==> config.mk <==
export PLATFORM = asap7
export DESIGN_NAME = key_chord_conditioner
export DESIGN_NICKNAME = d
export VERILOG_FILES = /design/src/rtl/digital_lock_pkg.sv /design/src/rtl/key_debounce.sv /design/src/rtl/key_chord_conditioner.sv
export SDC_FILE = /design/constraint.sdc
export NUM_CORES = 1
export LEC_CHECK = 0
export BUFFER_PORTS_ARGS = -buffer_cell BUFx2_ASAP7_75t_R
export CAP_MARGIN = 20
export CORE_ASPECT_RATIO = 0.7
export CORE_MARGIN = 1
export CORE_UTILIZATION = 43
export CORNER = TC
export CTS_BUF_LIST = BUFx16f_ASAP7_75t_R
export DETAILED_ROUTE_END_ITERATION = 10
export GPL_ROUTABILITY_DRIVEN = 0
export HOLD_SLACK_MARGIN = 6.0
export PLACE_DENSITY = 0.69
export RECOVER_POWER = 50
export SLEW_MARGIN = 20
export SYNTH_ARGS = -nofsm -noshare
export SYNTH_HDL_FRONTEND = slang
export SYNTH_SLANG_ARGS = --single-unit
==> constraint.sdc <==
# times in ps, capacitances in fF
create_clock -name clock -period 926 [get_ports clock]
set_input_delay 185.2 -clock clock [delete_from_list [all_inputs] [get_ports clock]]
set_output_delay 185.2 -clock clock [all_outputs]
set_load 2 [all_outputs]
==> src/rtl/digital_lock_pkg.sv <==
// Shared definitions for the digital lock: chord state encoding and default timing.
package digital_lock_pkg;

  typedef enum logic [1:0] {
    IDLE         = 2'd0,
    CHORD        = 2'd1,
    EMIT         = 2'd2,
    WAIT_RELEASE = 2'd3
  } chord_state_t;

  localparam int CLOCK_HZ    = 50_000_000;
  localparam int DEBOUNCE_MS = 10;
  localparam int MAX_HOLD_MS = 2000;

  localparam int DEFAULT_DEBOUNCE_CYCLES = (CLOCK_HZ / 1000) * DEBOUNCE_MS;
  localparam int DEFAULT_MAX_HOLD_CYCLES = (CLOCK_HZ / 1000) * MAX_HOLD_MS;

endpackage

==> src/rtl/key_debounce.sv <==
// One push-button: two-flop synchroniser on the active-low pin, then a stability counter.
module key_debounce #(
  parameter int DEBOUNCE_CYCLES = 500000
) (
  input  logic clock,
  input  logic reset,
  input  logic key_n,
  output logic key_held
);

  localparam int CW = $clog2(DEBOUNCE_CYCLES);
  localparam logic [CW-1:0] CNT_LAST = CW'(DEBOUNCE_CYCLES - 1);

  logic          sync1;
  logic          sync2;
  logic [CW-1:0] cnt;
  logic          pressed;

  assign pressed = ~sync2;

  always_ff @(posedge clock) begin
    if (reset) begin
      sync1    <= 1'b1;
      sync2    <= 1'b1;
      key_held <= 1'b0;
      cnt      <= '0;
    end else begin
      sync1 <= key_n;
      sync2 <= sync1;
      // Any disagreement shorter than DEBOUNCE_CYCLES restarts the count.
      if (pressed == key_held) begin
        cnt <= '0;
      end else if (cnt == CNT_LAST) begin
        key_held <= pressed;
        cnt      <= '0;
      end else begin
        cnt <= cnt + 1'b1;
      end
    end
  end

endmodule

==> src/rtl/key_chord_conditioner.sv <==
// Debounces the push-buttons and turns each chord (first press to full release) into one key event.
//   state        | meaning
//   IDLE         | no button held, waiting for first debounced press
//   CHORD        | accumulating pressed buttons into the mask, hold timer running
//   EMIT         | key/key_strobe presented for this one cycle
//   WAIT_RELEASE | chord aborted for over-long hold, waiting for all buttons up
module key_chord_conditioner
  import digital_lock_pkg::*;
#(
  parameter int NUM_KEYS        = 4,
  parameter int DEBOUNCE_CYCLES = DEFAULT_DEBOUNCE_CYCLES,
  parameter int MAX_HOLD_CYCLES = DEFAULT_MAX_HOLD_CYCLES
) (
  input  logic                clock,
  input  logic                reset,
  input  logic [NUM_KEYS-1:0] key_n,
  output logic [NUM_KEYS-1:0] key,
  output logic                key_strobe,
  output logic [NUM_KEYS-1:0] key_held,
  output logic                chord_active,
  output logic                long_press
);

  localparam int HW = $clog2(MAX_HOLD_CYCLES);
  localparam logic [HW-1:0] HOLD_LAST = HW'(MAX_HOLD_CYCLES - 1);

  chord_state_t        state;
  logic [NUM_KEYS-1:0] mask;
  logic [HW-1:0]       hold_cnt;

  for (genvar i = 0; i < NUM_KEYS; i++) begin : g_key
    key_debounce #(
      .DEBOUNCE_CYCLES(DEBOUNCE_CYCLES)
    ) u_debounce (
      .clock   (clock),
      .reset   (reset),
      .key_n   (key_n[i]),
      .key_held(key_held[i])
    );
  end

  // Outputs are decoded from the next state so nothing reaches them combinationally.
  always_ff @(posedge clock) begin
    if (reset) begin
      state        <= IDLE;
      mask         <= '0;
      hold_cnt     <= '0;
      key          <= '0;
      key_strobe   <= 1'b0;
      chord_active <= 1'b0;
      long_press   <= 1'b0;
    end else begin
      key          <= '0;
      key_strobe   <= 1'b0;
      chord_active <= 1'b0;
      long_press   <= 1'b0;
      case (state)
        IDLE: begin
          if (key_held != '0) begin
            state        <= CHORD;
            mask         <= key_held;
            hold_cnt     <= '0;
            chord_active <= 1'b1;
          end
        end
        CHORD: begin
          mask     <= mask | key_held;
          hold_cnt <= hold_cnt + 1'b1;
          // Release is checked first so a release on the limit cycle still emits.
          if (key_held == '0) begin
            state      <= EMIT;
            key        <= mask;
            key_strobe <= 1'b1;
          end else if (hold_cnt == HOLD_LAST) begin
            state      <= WAIT_RELEASE;
            long_press <= 1'b1;
            mask       <= '0;
          end else begin
            chord_active <= 1'b1;
          end
        end
        EMIT: begin
          mask  <= '0;
          state <= IDLE;
        end
        WAIT_RELEASE: begin
          if (key_held == '0) state <= IDLE;
        end
        default: state <= IDLE;
      endcase
    end
  end

endmodule

==> report_table.html, run 1 <==
<table>
<tr><th>Metric</th><th>Value</th></tr>
<tr><th colspan="2">STA</th></tr>
<tr><td>Hold violation count in the final report</td><td>0</td></tr>
<tr><td>Unrepaired setup endpoints after global routing</td><td>false</td></tr>
<tr><td>Post-layout worst setup margin</td><td>about 470 ps</td></tr>
<tr><td>Period Utilization, post-route</td><td>0.489</td></tr>
<tr><td>Final-report setup violation count</td><td>0</td></tr>
<tr><td>Count of pins over their slew limit</td><td>0</td></tr>
<tr><td>Setup TNS</td><td>0 ps</td></tr>
<tr><td>Relative slew margins</td><td>0.498</td></tr>
<tr><td>Final worst clock skew</td><td>6.53 ps</td></tr>
<tr><td>Minimum clock period</td><td>roughly 450 ps</td></tr>
<tr><td>Worst hold margin</td><td>around 42 ps</td></tr>
<tr><td>Max Freq</td><td>between 2000 and 2500 MHz</td></tr>
<tr><td>Transition at the pin with the smallest max-transition slack</td><td>161 ps</td></tr>
<tr><th colspan="2">Cells and area</th></tr>
<tr><td>Area occupied by multi-input gates</td><td>around 43 sq um</td></tr>
<tr><td>Register area</td><td>around 37 sq um</td></tr>
<tr><td>Filler cells</td><td>919</td></tr>
<tr><td>Proportion of layout cells with a drive suffix above 1</td><td>0.212</td></tr>
<tr><td>Final design area excluding fillers</td><td>about 93 sq um</td></tr>
<tr><td>Layout overhead on the synthesized area</td><td>9.26%</td></tr>
<tr><td># diodes</td><td>0</td></tr>
<tr><td>Final nets</td><td>between 600 and 700</td></tr>
<tr><th colspan="2">Min path</th></tr>
<tr><td>Path category of the worst min-delay check</td><td>flip-flop to flip-flop</td></tr>
<tr><td>Hold depth</td><td>1</td></tr>
<tr><th colspan="2">Routing</th></tr>
<tr><td>Total vias in the final route</td><td>about 5500</td></tr>
<tr><td>Overall routed net length</td><td>about 1.4 mm</td></tr>
<tr><td>Sum of routed wire segments on M2</td><td>approximately 630 um</td></tr>
<tr><td>Count of routing violations after the opening detailed-route iteration</td><td>about 220</td></tr>
<tr><td>Top Metal Used</td><td>M5</td></tr>
<tr><td>M4 Wirelength</td><td>between 100 and 150 um</td></tr>
<tr><td>Number of antenna-violating nets in the routed design</td><td>0</td></tr>
<tr><td>Wirelength per Cell</td><td>approximately 1.9 um</td></tr>
<tr><td>Pre-Repair DR Iteration Count</td><td>4</td></tr>
<tr><td>Number of remaining DRC errors</td><td>0</td></tr>
<tr><td>Via density per instance</td><td>~7.3</td></tr>
<tr><td>Sum of M3 wire segment lengths after detailed routing</td><td>632 um</td></tr>
<tr><th colspan="2">GRT</th></tr>
<tr><td>Total routing resource utilization after global routing</td><td>0.0672</td></tr>
<tr><td>Total congestion overflow</td><td>0</td></tr>
<tr><td>Maximum number of pins on one net before global-route repair</td><td>24</td></tr>
<tr><td>Global-route wire length before repair</td><td>roughly 2.3 mm</td></tr>
<tr><td>Vias in the first global route</td><td>5033</td></tr>
<tr><th colspan="2">Placed design</th></tr>
<tr><td>Placement Setup Slack</td><td>420 ps</td></tr>
<tr><td>Cell Area, Placed</td><td>between 80 and 90 sq um</td></tr>
<tr><td>IO Port Bufs</td><td>16</td></tr>
<tr><td>Estimated wirelength of the detail-placed design</td><td>~980 um</td></tr>
<tr><th colspan="2">Power and ir drop</th></tr>
<tr><td>Cell-internal power</td><td>0.296 mW</td></tr>
<tr><td>Power spent charging and discharging nets</td><td>~0.076 mW</td></tr>
<tr><td>Proportion of total power due to net switching</td><td>0.204</td></tr>
<tr><td>Portion of total power attributed to the clock network</td><td>0.539</td></tr>
<tr><td>Static leakage</td><td>between 80 and 90 nW</td></tr>
<tr><td>Peak VDD IR</td><td>2060 uV</td></tr>
<tr><td>Power per unit of standard cell area</td><td>between 3000 and 4000 mW/mm^2</td></tr>
<tr><td>Combinational share of power</td><td>0.012</td></tr>
<tr><td>Power share of the sequential group</td><td>0.449</td></tr>
<tr><th colspan="2">Synth</th></tr>
<tr><td>Share of synthesized area occupied by flip-flops and latches</td><td>0.438</td></tr>
<tr><td>Number of warning messages in the yosys log</td><td>1</td></tr>
<tr><td>Net count after synthesis</td><td>between 600 and 700</td></tr>
<tr><td>Synthesized area per cell</td><td>roughly 0.13 sq um</td></tr>
<tr><td>Count of unique library cells instantiated by Yosys</td><td>30</td></tr>
<tr><td>Fraction of post-synthesis cell area in the top cell type by area</td><td>0.438</td></tr>
<tr><td>Leading cell types by total area after synthesis</td><td>DFFHQNx1_ASAP7_75t_R, AND3x1_ASAP7_75t_R, NAND2x1_ASAP7_75t_R</td></tr>
<tr><td>Post-synthesis cell count</td><td>roughly 650</td></tr>
<tr><td>Flop and latch count out of synthesis</td><td>128</td></tr>
<tr><td>Cell taking the most area after synthesis</td><td>DFFHQNx1_ASAP7_75t_R</td></tr>
<tr><td>Netlist Area Pre-Place</td><td>~85 sq um</td></tr>
<tr><th colspan="2">Clock network</th></tr>
<tr><td>H-tree levels</td><td>4</td></tr>
<tr><td>CTS buffer count</td><td>17</td></tr>
<tr><td>TritonCTS clock tree</td><td>built</td></tr>
<tr><td>Clock root buffer</td><td>BUFx16f_ASAP7_75t_R</td></tr>
<tr><td>Clock latency on the worst-skew pair</td><td>between 50 and 60 ps</td></tr>
<tr><td>Reg clk slew, reported paths</td><td>approximately 11 ps</td></tr>
<tr><td>Setup bufs post-CTS</td><td>0</td></tr>
<tr><td>Clk buf depth</td><td>2</td></tr>
<tr><td>Clock Sink Count</td><td>roughly 130</td></tr>
<tr><td>Number of resized instances in the post-cts repair step</td><td>0</td></tr>
<tr><td>Count of hold buffers inserted by post-cts repair</td><td>0</td></tr>
<tr><th colspan="2">Critical path</th></tr>
<tr><td>Maximum fanout count along the critical path</td><td>23</td></tr>
<tr><td>Arrival time worst endpoint</td><td>around 500 ps</td></tr>
<tr><td>Count of buffering cells on the critical path with inverters included</td><td>2</td></tr>
<tr><td>Cell at the slowest stage of the critical path</td><td>INVx1_ASAP7_75t_R</td></tr>
<tr><td>Critical Path Source Type</td><td>input port</td></tr>
<tr><td>Total stage count of the critical path</td><td>5</td></tr>
<tr><td>Kind of critical path</td><td>input port to flip-flop</td></tr>
<tr><td>Data required time at the worst endpoint</td><td>slightly below 1000 ps</td></tr>
<tr><td>Kind of cell adding the most delay to the critical path</td><td>buffers and inverters</td></tr>
<tr><td>Length in cells of the worst reg-to-reg path</td><td>5</td></tr>
<tr><td>Crit. End Element</td><td>flip-flop</td></tr>
<tr><td>Largest incremental delay on the critical path</td><td>between 90 and 100 ps</td></tr>
<tr><td>CP cell instances</td><td>BUFx2 &gt; INVx1 &gt; AND2x2 &gt; OA31x2 &gt; OA211x2</td></tr>
<tr><th colspan="2">Die</th></tr>
<tr><td>Die height</td><td>13.8 um</td></tr>
<tr><td>Number of rows created at floorplan</td><td>between 40 and 50</td></tr>
<tr><td>Die ar.</td><td>259 sq um</td></tr>
<tr><td>Total I/O pin count</td><td>17</td></tr>
<tr><td>Area of the core region</td><td>between 150 and 200 sq um</td></tr>
<tr><td>Die width</td><td>roughly 19 um</td></tr>
<tr><td>Starting utilization of the core area</td><td>0.438</td></tr>
<tr><th colspan="2">Job</th></tr>
<tr><td>Max-cap violations</td><td>0</td></tr>
<tr><th colspan="2">Run status</th></tr>
<tr><td>Result of the run</td><td>completed</td></tr>
</table>
==> through the flow <==
| stage | utilization | cells | power, mW |
|---|---|---|---|
| finish | 0.479 | 751 | 0.372 |
| detailed placement | 0.447 | 722 | 0.175 |
| global placement | 0.447 | 722 | 0.175 |
| floorplan | - | 646 | 0.175 |
| CTS | 0.479 | 751 | 0.373 |
| global route | 0.479 | 751 | 0.380 |
==> power by group through the flow <==
| stage | clock network [mW] | logic, mW | registers [mW] |
|---|---|---|---|
| after floorplan | 0 | 0.00405 | 0.170 |
| after CTS | 0.202 | 0.00461 | 0.167 |
| final | 0.200 | 0.00457 | 0.167 |
| after global placement | 0 | 0.00453 | 0.171 |
| after detailed placement | 0 | 0.00459 | 0.171 |
| after global routing | 0.208 | 0.00485 | 0.166 |
==> synthesized netlist by cell type <==
cell	number
OR5x1_ASAP7_75t_R	19
OR2x2_ASAP7_75t_R	21
AO221x1_ASAP7_75t_R	2
OA31x2_ASAP7_75t_R	1
XNOR2x2_ASAP7_75t_R	7
AO32x1_ASAP7_75t_R	2
NOR2x1_ASAP7_75t_R	12
XOR2x2_ASAP7_75t_R	15
AND2x2_ASAP7_75t_R	27
AND5x1_ASAP7_75t_R	2
OR3x2_ASAP7_75t_R	1
OA21x2_ASAP7_75t_R	6
OAI21x1_ASAP7_75t_R	28
OR4x1_ASAP7_75t_R	33
AOI22x1_ASAP7_75t_R	1
DFFHQNx1_ASAP7_75t_R	128
OR3x1_ASAP7_75t_R	61
BUFx2_ASAP7_75t_R	25
INVx1_ASAP7_75t_R	60
AND3x1_ASAP7_75t_R	63
AOI211x1_ASAP7_75t_R	2
NAND2x1_ASAP7_75t_R	62
BUFx3_ASAP7_75t_R	1
AOI21x1_ASAP7_75t_R	16
AO33x2_ASAP7_75t_R	1
NOR3x1_ASAP7_75t_R	1
OR4x2_ASAP7_75t_R	2
OA211x2_ASAP7_75t_R	18
AO21x1_ASAP7_75t_R	19
AND4x1_ASAP7_75t_R	10
==> state kept, by name (all words and copies together), names as in the netlist, 2 cells and up <==
register / count
g_key.u_debounce.cnt: 76
g_key.u_debounce.key_held: 4
g_key.u_debounce.sync1: 4
g_key.u_debounce.sync2: 4
hold_cnt: 27
key: 4
mask: 4
state: 2
==> final cells by class <==
type | instances | area share
Clock buffer | 17 | 0.0586
Sequential cell | 128 | 0.401
Inverter | 60 | 0.0282
Multi-Input combinational cell | 432 | 0.465
Clock inverter | 12 | 0.00752
Tap cell | 86 | 0.0270
Timing Repair Buffer | 16 | 0.0125
==> path summary, 6_finish.rpt <==
path / start / end / slack, ps
setup / recovery: reset / g_key[1].u_debounce.cnt[7] / 473
hold / removal: g_key[3].u_debounce.sync1 / g_key[3].u_debounce.sync2 / 42
setup reg to reg: hold_cnt[0] / hold_cnt[13] / 586
hold reg to reg: g_key[3].u_debounce.sync1 / g_key[3].u_debounce.sync2 / 42
==> worst reg2reg max path, stage delays in order, from the launching register on <==
cell and delay [ps]:
DFFHQNx1_ASAP7_75t_R 72, OR3x1_ASAP7_75t_R 64, OR4x1_ASAP7_75t_R 67, OR5x1_ASAP7_75t_R 65, AO21x1_ASAP7_75t_R 27, AO33x2_ASAP7_75t_R 37
==> layer usage <==
metal | global-route usage | vias up
M7 | 0 | -
M6 | 0 | 0
M5 | 0.0195 | 0
M4 | 0.0206 | 30
M3 | 0.116 | 264
M2 | 0.175 | 2928
M1 | - | 2286
==> cell families after synthesis <==
group / after synthesis / share of synthesized area
compound gates: 96 / 0.128
xor+xnor: 22 / 0.0414
buf+inv: 86 / 0.0533
flops: 128 / 0.438
simple gates: 314 / 0.339
==> cells in the final DEF (no fill, tap or decap), drive strengths merged, types with 21 or more instances in the layout <==
| cell type | instances |
|---|---|
| OR4 | 35 |
| BUF | 33 |
| AND2 | 27 |
| AND3 | 63 |
| OR3 | 62 |
| OR2 | 21 |
| DFFHQN | 128 |
| OAI21 | 28 |
| INV | 72 |
| NAND2 | 62 |
No activity file was read; power rests on OpenSTA's default activity.
==> inputs of run 2 (changes only) <==
PLACE_DENSITY = 0.71   (was 0.69)
clock period = 370 ps   (was 926 ps; I/O delays follow)
==> report_table.html, run 2 (synthesized netlist as in run 1, its figures left out) <==
<table>
<tr><th>Metric</th><th>Value</th></tr>
<tr><th colspan="2">Routing</th></tr>
<tr><td>Total vias in the final route</td><td>about 5700</td></tr>
<tr><td>Wirelength per Cell</td><td>approximately 1.9 um</td></tr>
<tr><td>M4 Wirelength</td><td>about 110 um</td></tr>
<tr><td>Overall routed net length</td><td>approximately 1.4 mm</td></tr>
<tr><td>Pre-Repair DR Iteration Count</td><td>4</td></tr>
<tr><td>Sum of routed wire segments on M2</td><td>~630 um</td></tr>
<tr><td>Number of antenna-violating nets in the routed design</td><td>0</td></tr>
<tr><td>Count of routing violations after the opening detailed-route iteration</td><td>between 150 and 200</td></tr>
<tr><td>Via density per instance</td><td>7.48</td></tr>
<tr><td>Top Metal Used</td><td>M5</td></tr>
<tr><td>Sum of M3 wire segment lengths after detailed routing</td><td>between 600 and 700 um</td></tr>
<tr><td>Number of remaining DRC errors</td><td>0</td></tr>
<tr><th colspan="2">Min path</th></tr>
<tr><td>Path category of the worst min-delay check</td><td>input port to flip-flop</td></tr>
<tr><td>Startpoint of the worst hold path</td><td>key_n[3]</td></tr>
<tr><td>Hold depth</td><td>2</td></tr>
<tr><td>Worst-case hold path end point</td><td>g_key[3].u_debounce.sync1</td></tr>
<tr><th colspan="2">Cells and area</th></tr>
<tr><td>Final core area utilization</td><td>0.482</td></tr>
<tr><td># diodes</td><td>0</td></tr>
<tr><td>Most common library cell in the layout ignoring fill and taps</td><td>DFFHQNx1_ASAP7_75t_R</td></tr>
<tr><td>Proportion of layout cells with a drive suffix above 1</td><td>0.223</td></tr>
<tr><td>Area occupied by multi-input gates</td><td>43.3 sq um</td></tr>
<tr><td>Largest register by flop count</td><td>g_key.u_debounce.cnt</td></tr>
<tr><td>Register area</td><td>approximately 37 sq um</td></tr>
<tr><td>Final nets</td><td>roughly 670</td></tr>
<tr><td>Final design area excluding fillers</td><td>between 90 and 100 sq um</td></tr>
<tr><td>Most frequent cells in the layout</td><td>DFFHQNx1_ASAP7_75t_R, AND3x1_ASAP7_75t_R, INVx1_ASAP7_75t_R, NAND2x1_ASAP7_75t_R, OR3x1_ASAP7_75t_R</td></tr>
<tr><td>Final instance count without filler cells</td><td>760</td></tr>
<tr><td>Regs by FF count</td><td>g_key.u_debounce.cnt: 76 flops, hold_cnt: 27 flops</td></tr>
<tr><td>Max reg flops</td><td>76</td></tr>
<tr><td>Filler cells</td><td>907</td></tr>
<tr><td>Layout overhead on the synthesized area</td><td>10.1%</td></tr>
<tr><th colspan="2">Clock network</th></tr>
<tr><td>Clk buf depth</td><td>2</td></tr>
<tr><td>Clock Sink Count</td><td>128</td></tr>
<tr><td>Number of resized instances in the post-cts repair step</td><td>0</td></tr>
<tr><td>TritonCTS clock tree</td><td>built</td></tr>
<tr><td>CTS buffer count</td><td>17</td></tr>
<tr><td>H-tree levels</td><td>4</td></tr>
<tr><td>Clock root buffer</td><td>BUFx16f_ASAP7_75t_R</td></tr>
<tr><td>Clock latency on the worst-skew pair</td><td>between 60 and 70 ps</td></tr>
<tr><td>Reg clk slew, reported paths</td><td>11 ps</td></tr>
<tr><td>Setup bufs post-CTS</td><td>0</td></tr>
<tr><td>Count of hold buffers inserted by post-cts repair</td><td>0</td></tr>
<tr><th colspan="2">STA</th></tr>
<tr><td>Relative slew margins</td><td>0.599</td></tr>
<tr><td>Max Freq</td><td>between 3000 and 4000 MHz</td></tr>
<tr><td>Unrepaired setup endpoints after global routing</td><td>false</td></tr>
<tr><td>Count of pins over their slew limit</td><td>0</td></tr>
<tr><td>Minimum clock period</td><td>~330 ps</td></tr>
<tr><td>Hold violation count in the final report</td><td>0</td></tr>
<tr><td>Transition at the pin with the smallest max-transition slack</td><td>between 100 and 150 ps</td></tr>
<tr><td>Worst hold margin</td><td>roughly 38 ps</td></tr>
<tr><td>Final worst clock skew</td><td>around 8.6 ps</td></tr>
<tr><td>Setup TNS</td><td>0 ps</td></tr>
<tr><td>Period Utilization, post-route</td><td>0.900</td></tr>
<tr><td>Final-report setup violation count</td><td>0</td></tr>
<tr><td>Post-layout worst setup margin</td><td>around 37 ps</td></tr>
<tr><th colspan="2">GRT</th></tr>
<tr><td>Maximum number of pins on one net before global-route repair</td><td>22</td></tr>
<tr><td>Total routing resource utilization after global routing</td><td>0.0684</td></tr>
<tr><td>Total congestion overflow</td><td>0</td></tr>
<tr><td>Vias in the first global route</td><td>around 5300</td></tr>
<tr><td>Global-route wire length before repair</td><td>approximately 2.4 mm</td></tr>
<tr><th colspan="2">Die</th></tr>
<tr><td>Total I/O pin count</td><td>17</td></tr>
<tr><td>Number of rows created at floorplan</td><td>43</td></tr>
<tr><td>Area of the core region</td><td>approximately 200 sq um</td></tr>
<tr><td>Die ar.</td><td>259 sq um</td></tr>
<tr><td>Die height</td><td>roughly 14 um</td></tr>
<tr><td>Die width</td><td>approximately 19 um</td></tr>
<tr><td>Starting utilization of the core area</td><td>0.438</td></tr>
<tr><th colspan="2">Critical path</th></tr>
<tr><td>Slack of the worst reg-to-reg path</td><td>between 30 and 40 ps</td></tr>
<tr><td>Launch instance of the worst register-to-register path</td><td>hold_cnt[5]</td></tr>
<tr><td>Arrival time worst endpoint</td><td>~380 ps</td></tr>
<tr><td>Worst R2R End</td><td>mask[2]</td></tr>
<tr><td>Crit. End Element</td><td>flip-flop</td></tr>
<tr><td>Critical Path Source Type</td><td>flip-flop</td></tr>
<tr><td>Length in cells of the worst reg-to-reg path</td><td>5</td></tr>
<tr><td>Maximum fanout count along the critical path</td><td>10</td></tr>
<tr><td>Data required time at the worst endpoint</td><td>around 420 ps</td></tr>
<tr><td>Kind of critical path</td><td>flip-flop to flip-flop</td></tr>
<tr><th colspan="2">Job</th></tr>
<tr><td>Max-cap violations</td><td>0</td></tr>
<tr><th colspan="2">Power and ir drop</th></tr>
<tr><td>Peak VDD IR</td><td>roughly 6200 uV</td></tr>
<tr><td>Power per unit of standard cell area</td><td>between 9000 and 10000 mW/mm^2</td></tr>
<tr><td>Static leakage</td><td>a little under 90 nW</td></tr>
<tr><td>Power after layout</td><td>0.931 mW</td></tr>
<tr><th colspan="2">Run status</th></tr>
<tr><td>Result of the run</td><td>completed</td></tr>
<tr><th colspan="2">Placed design</th></tr>
<tr><td>Post-Place Cells</td><td>730</td></tr>
<tr><td>Cell Area, Placed</td><td>87.6 sq um</td></tr>
<tr><td>IO Port Bufs</td><td>16</td></tr>
<tr><td>Placement Setup Slack</td><td>42.9 ps</td></tr>
<tr><td>Estimated wirelength of the detail-placed design</td><td>about 990 um</td></tr>
</table>
[run 2: changes by cell type in the layout (fill, tap and decap cells not counted), sizes merged]
cell  delta
BUF      +8
INV      +1
[run 2: worst max-delay path by stage]
stage | from | end | slack, ps
2_1_floorplan | hold_cnt[0] | hold_cnt[13] | 54
3_3_place_gp | g_key[1].u_debounce.cnt[0] | g_key[1].u_debounce.cnt[16] | 47
3_5_place_dp | g_key[1].u_debounce.cnt[0] | g_key[1].u_debounce.cnt[16] | 43
4_1_cts | hold_cnt[5] | hold_cnt[13] | 39
5_1_grt | hold_cnt[5] | mask[2] | 28
6_report | hold_cnt[5] | mask[2] | 37
[run 2: metal layers]
metal,vias up,GRT usage
M2,3091,0.172
M6,0,0
M1,2303,-
M7,-,0
M4,30,0.0210
M5,0,0.0187
M3,264,0.124
[run 2: final cells by class]
type                    count  area share
well taps                  86      0.0268
inverters                  60      0.0280
flip-flops and latches    128       0.398
multi-input cells         432       0.462
repair buffers             24      0.0191
clock buffers              17      0.0582
clock inverters            13     0.00809
[run 2: critical path: stages, from the launching register on]
cell and delay (ps):
DFFHQNx1_ASAP7_75t_R 70, OR5x1_ASAP7_75t_R 68, OR2x2_ASAP7_75t_R 35, OR5x1_ASAP7_75t_R 71, OA211x2_ASAP7_75t_R 43, OA211x2_ASAP7_75t_R 35
[run 2: power by group]
group          internal, mW  switching [mW]
clock network         0.321           0.181
registers             0.416         0.00134
logic               0.00471         0.00692
total                 0.741           0.190
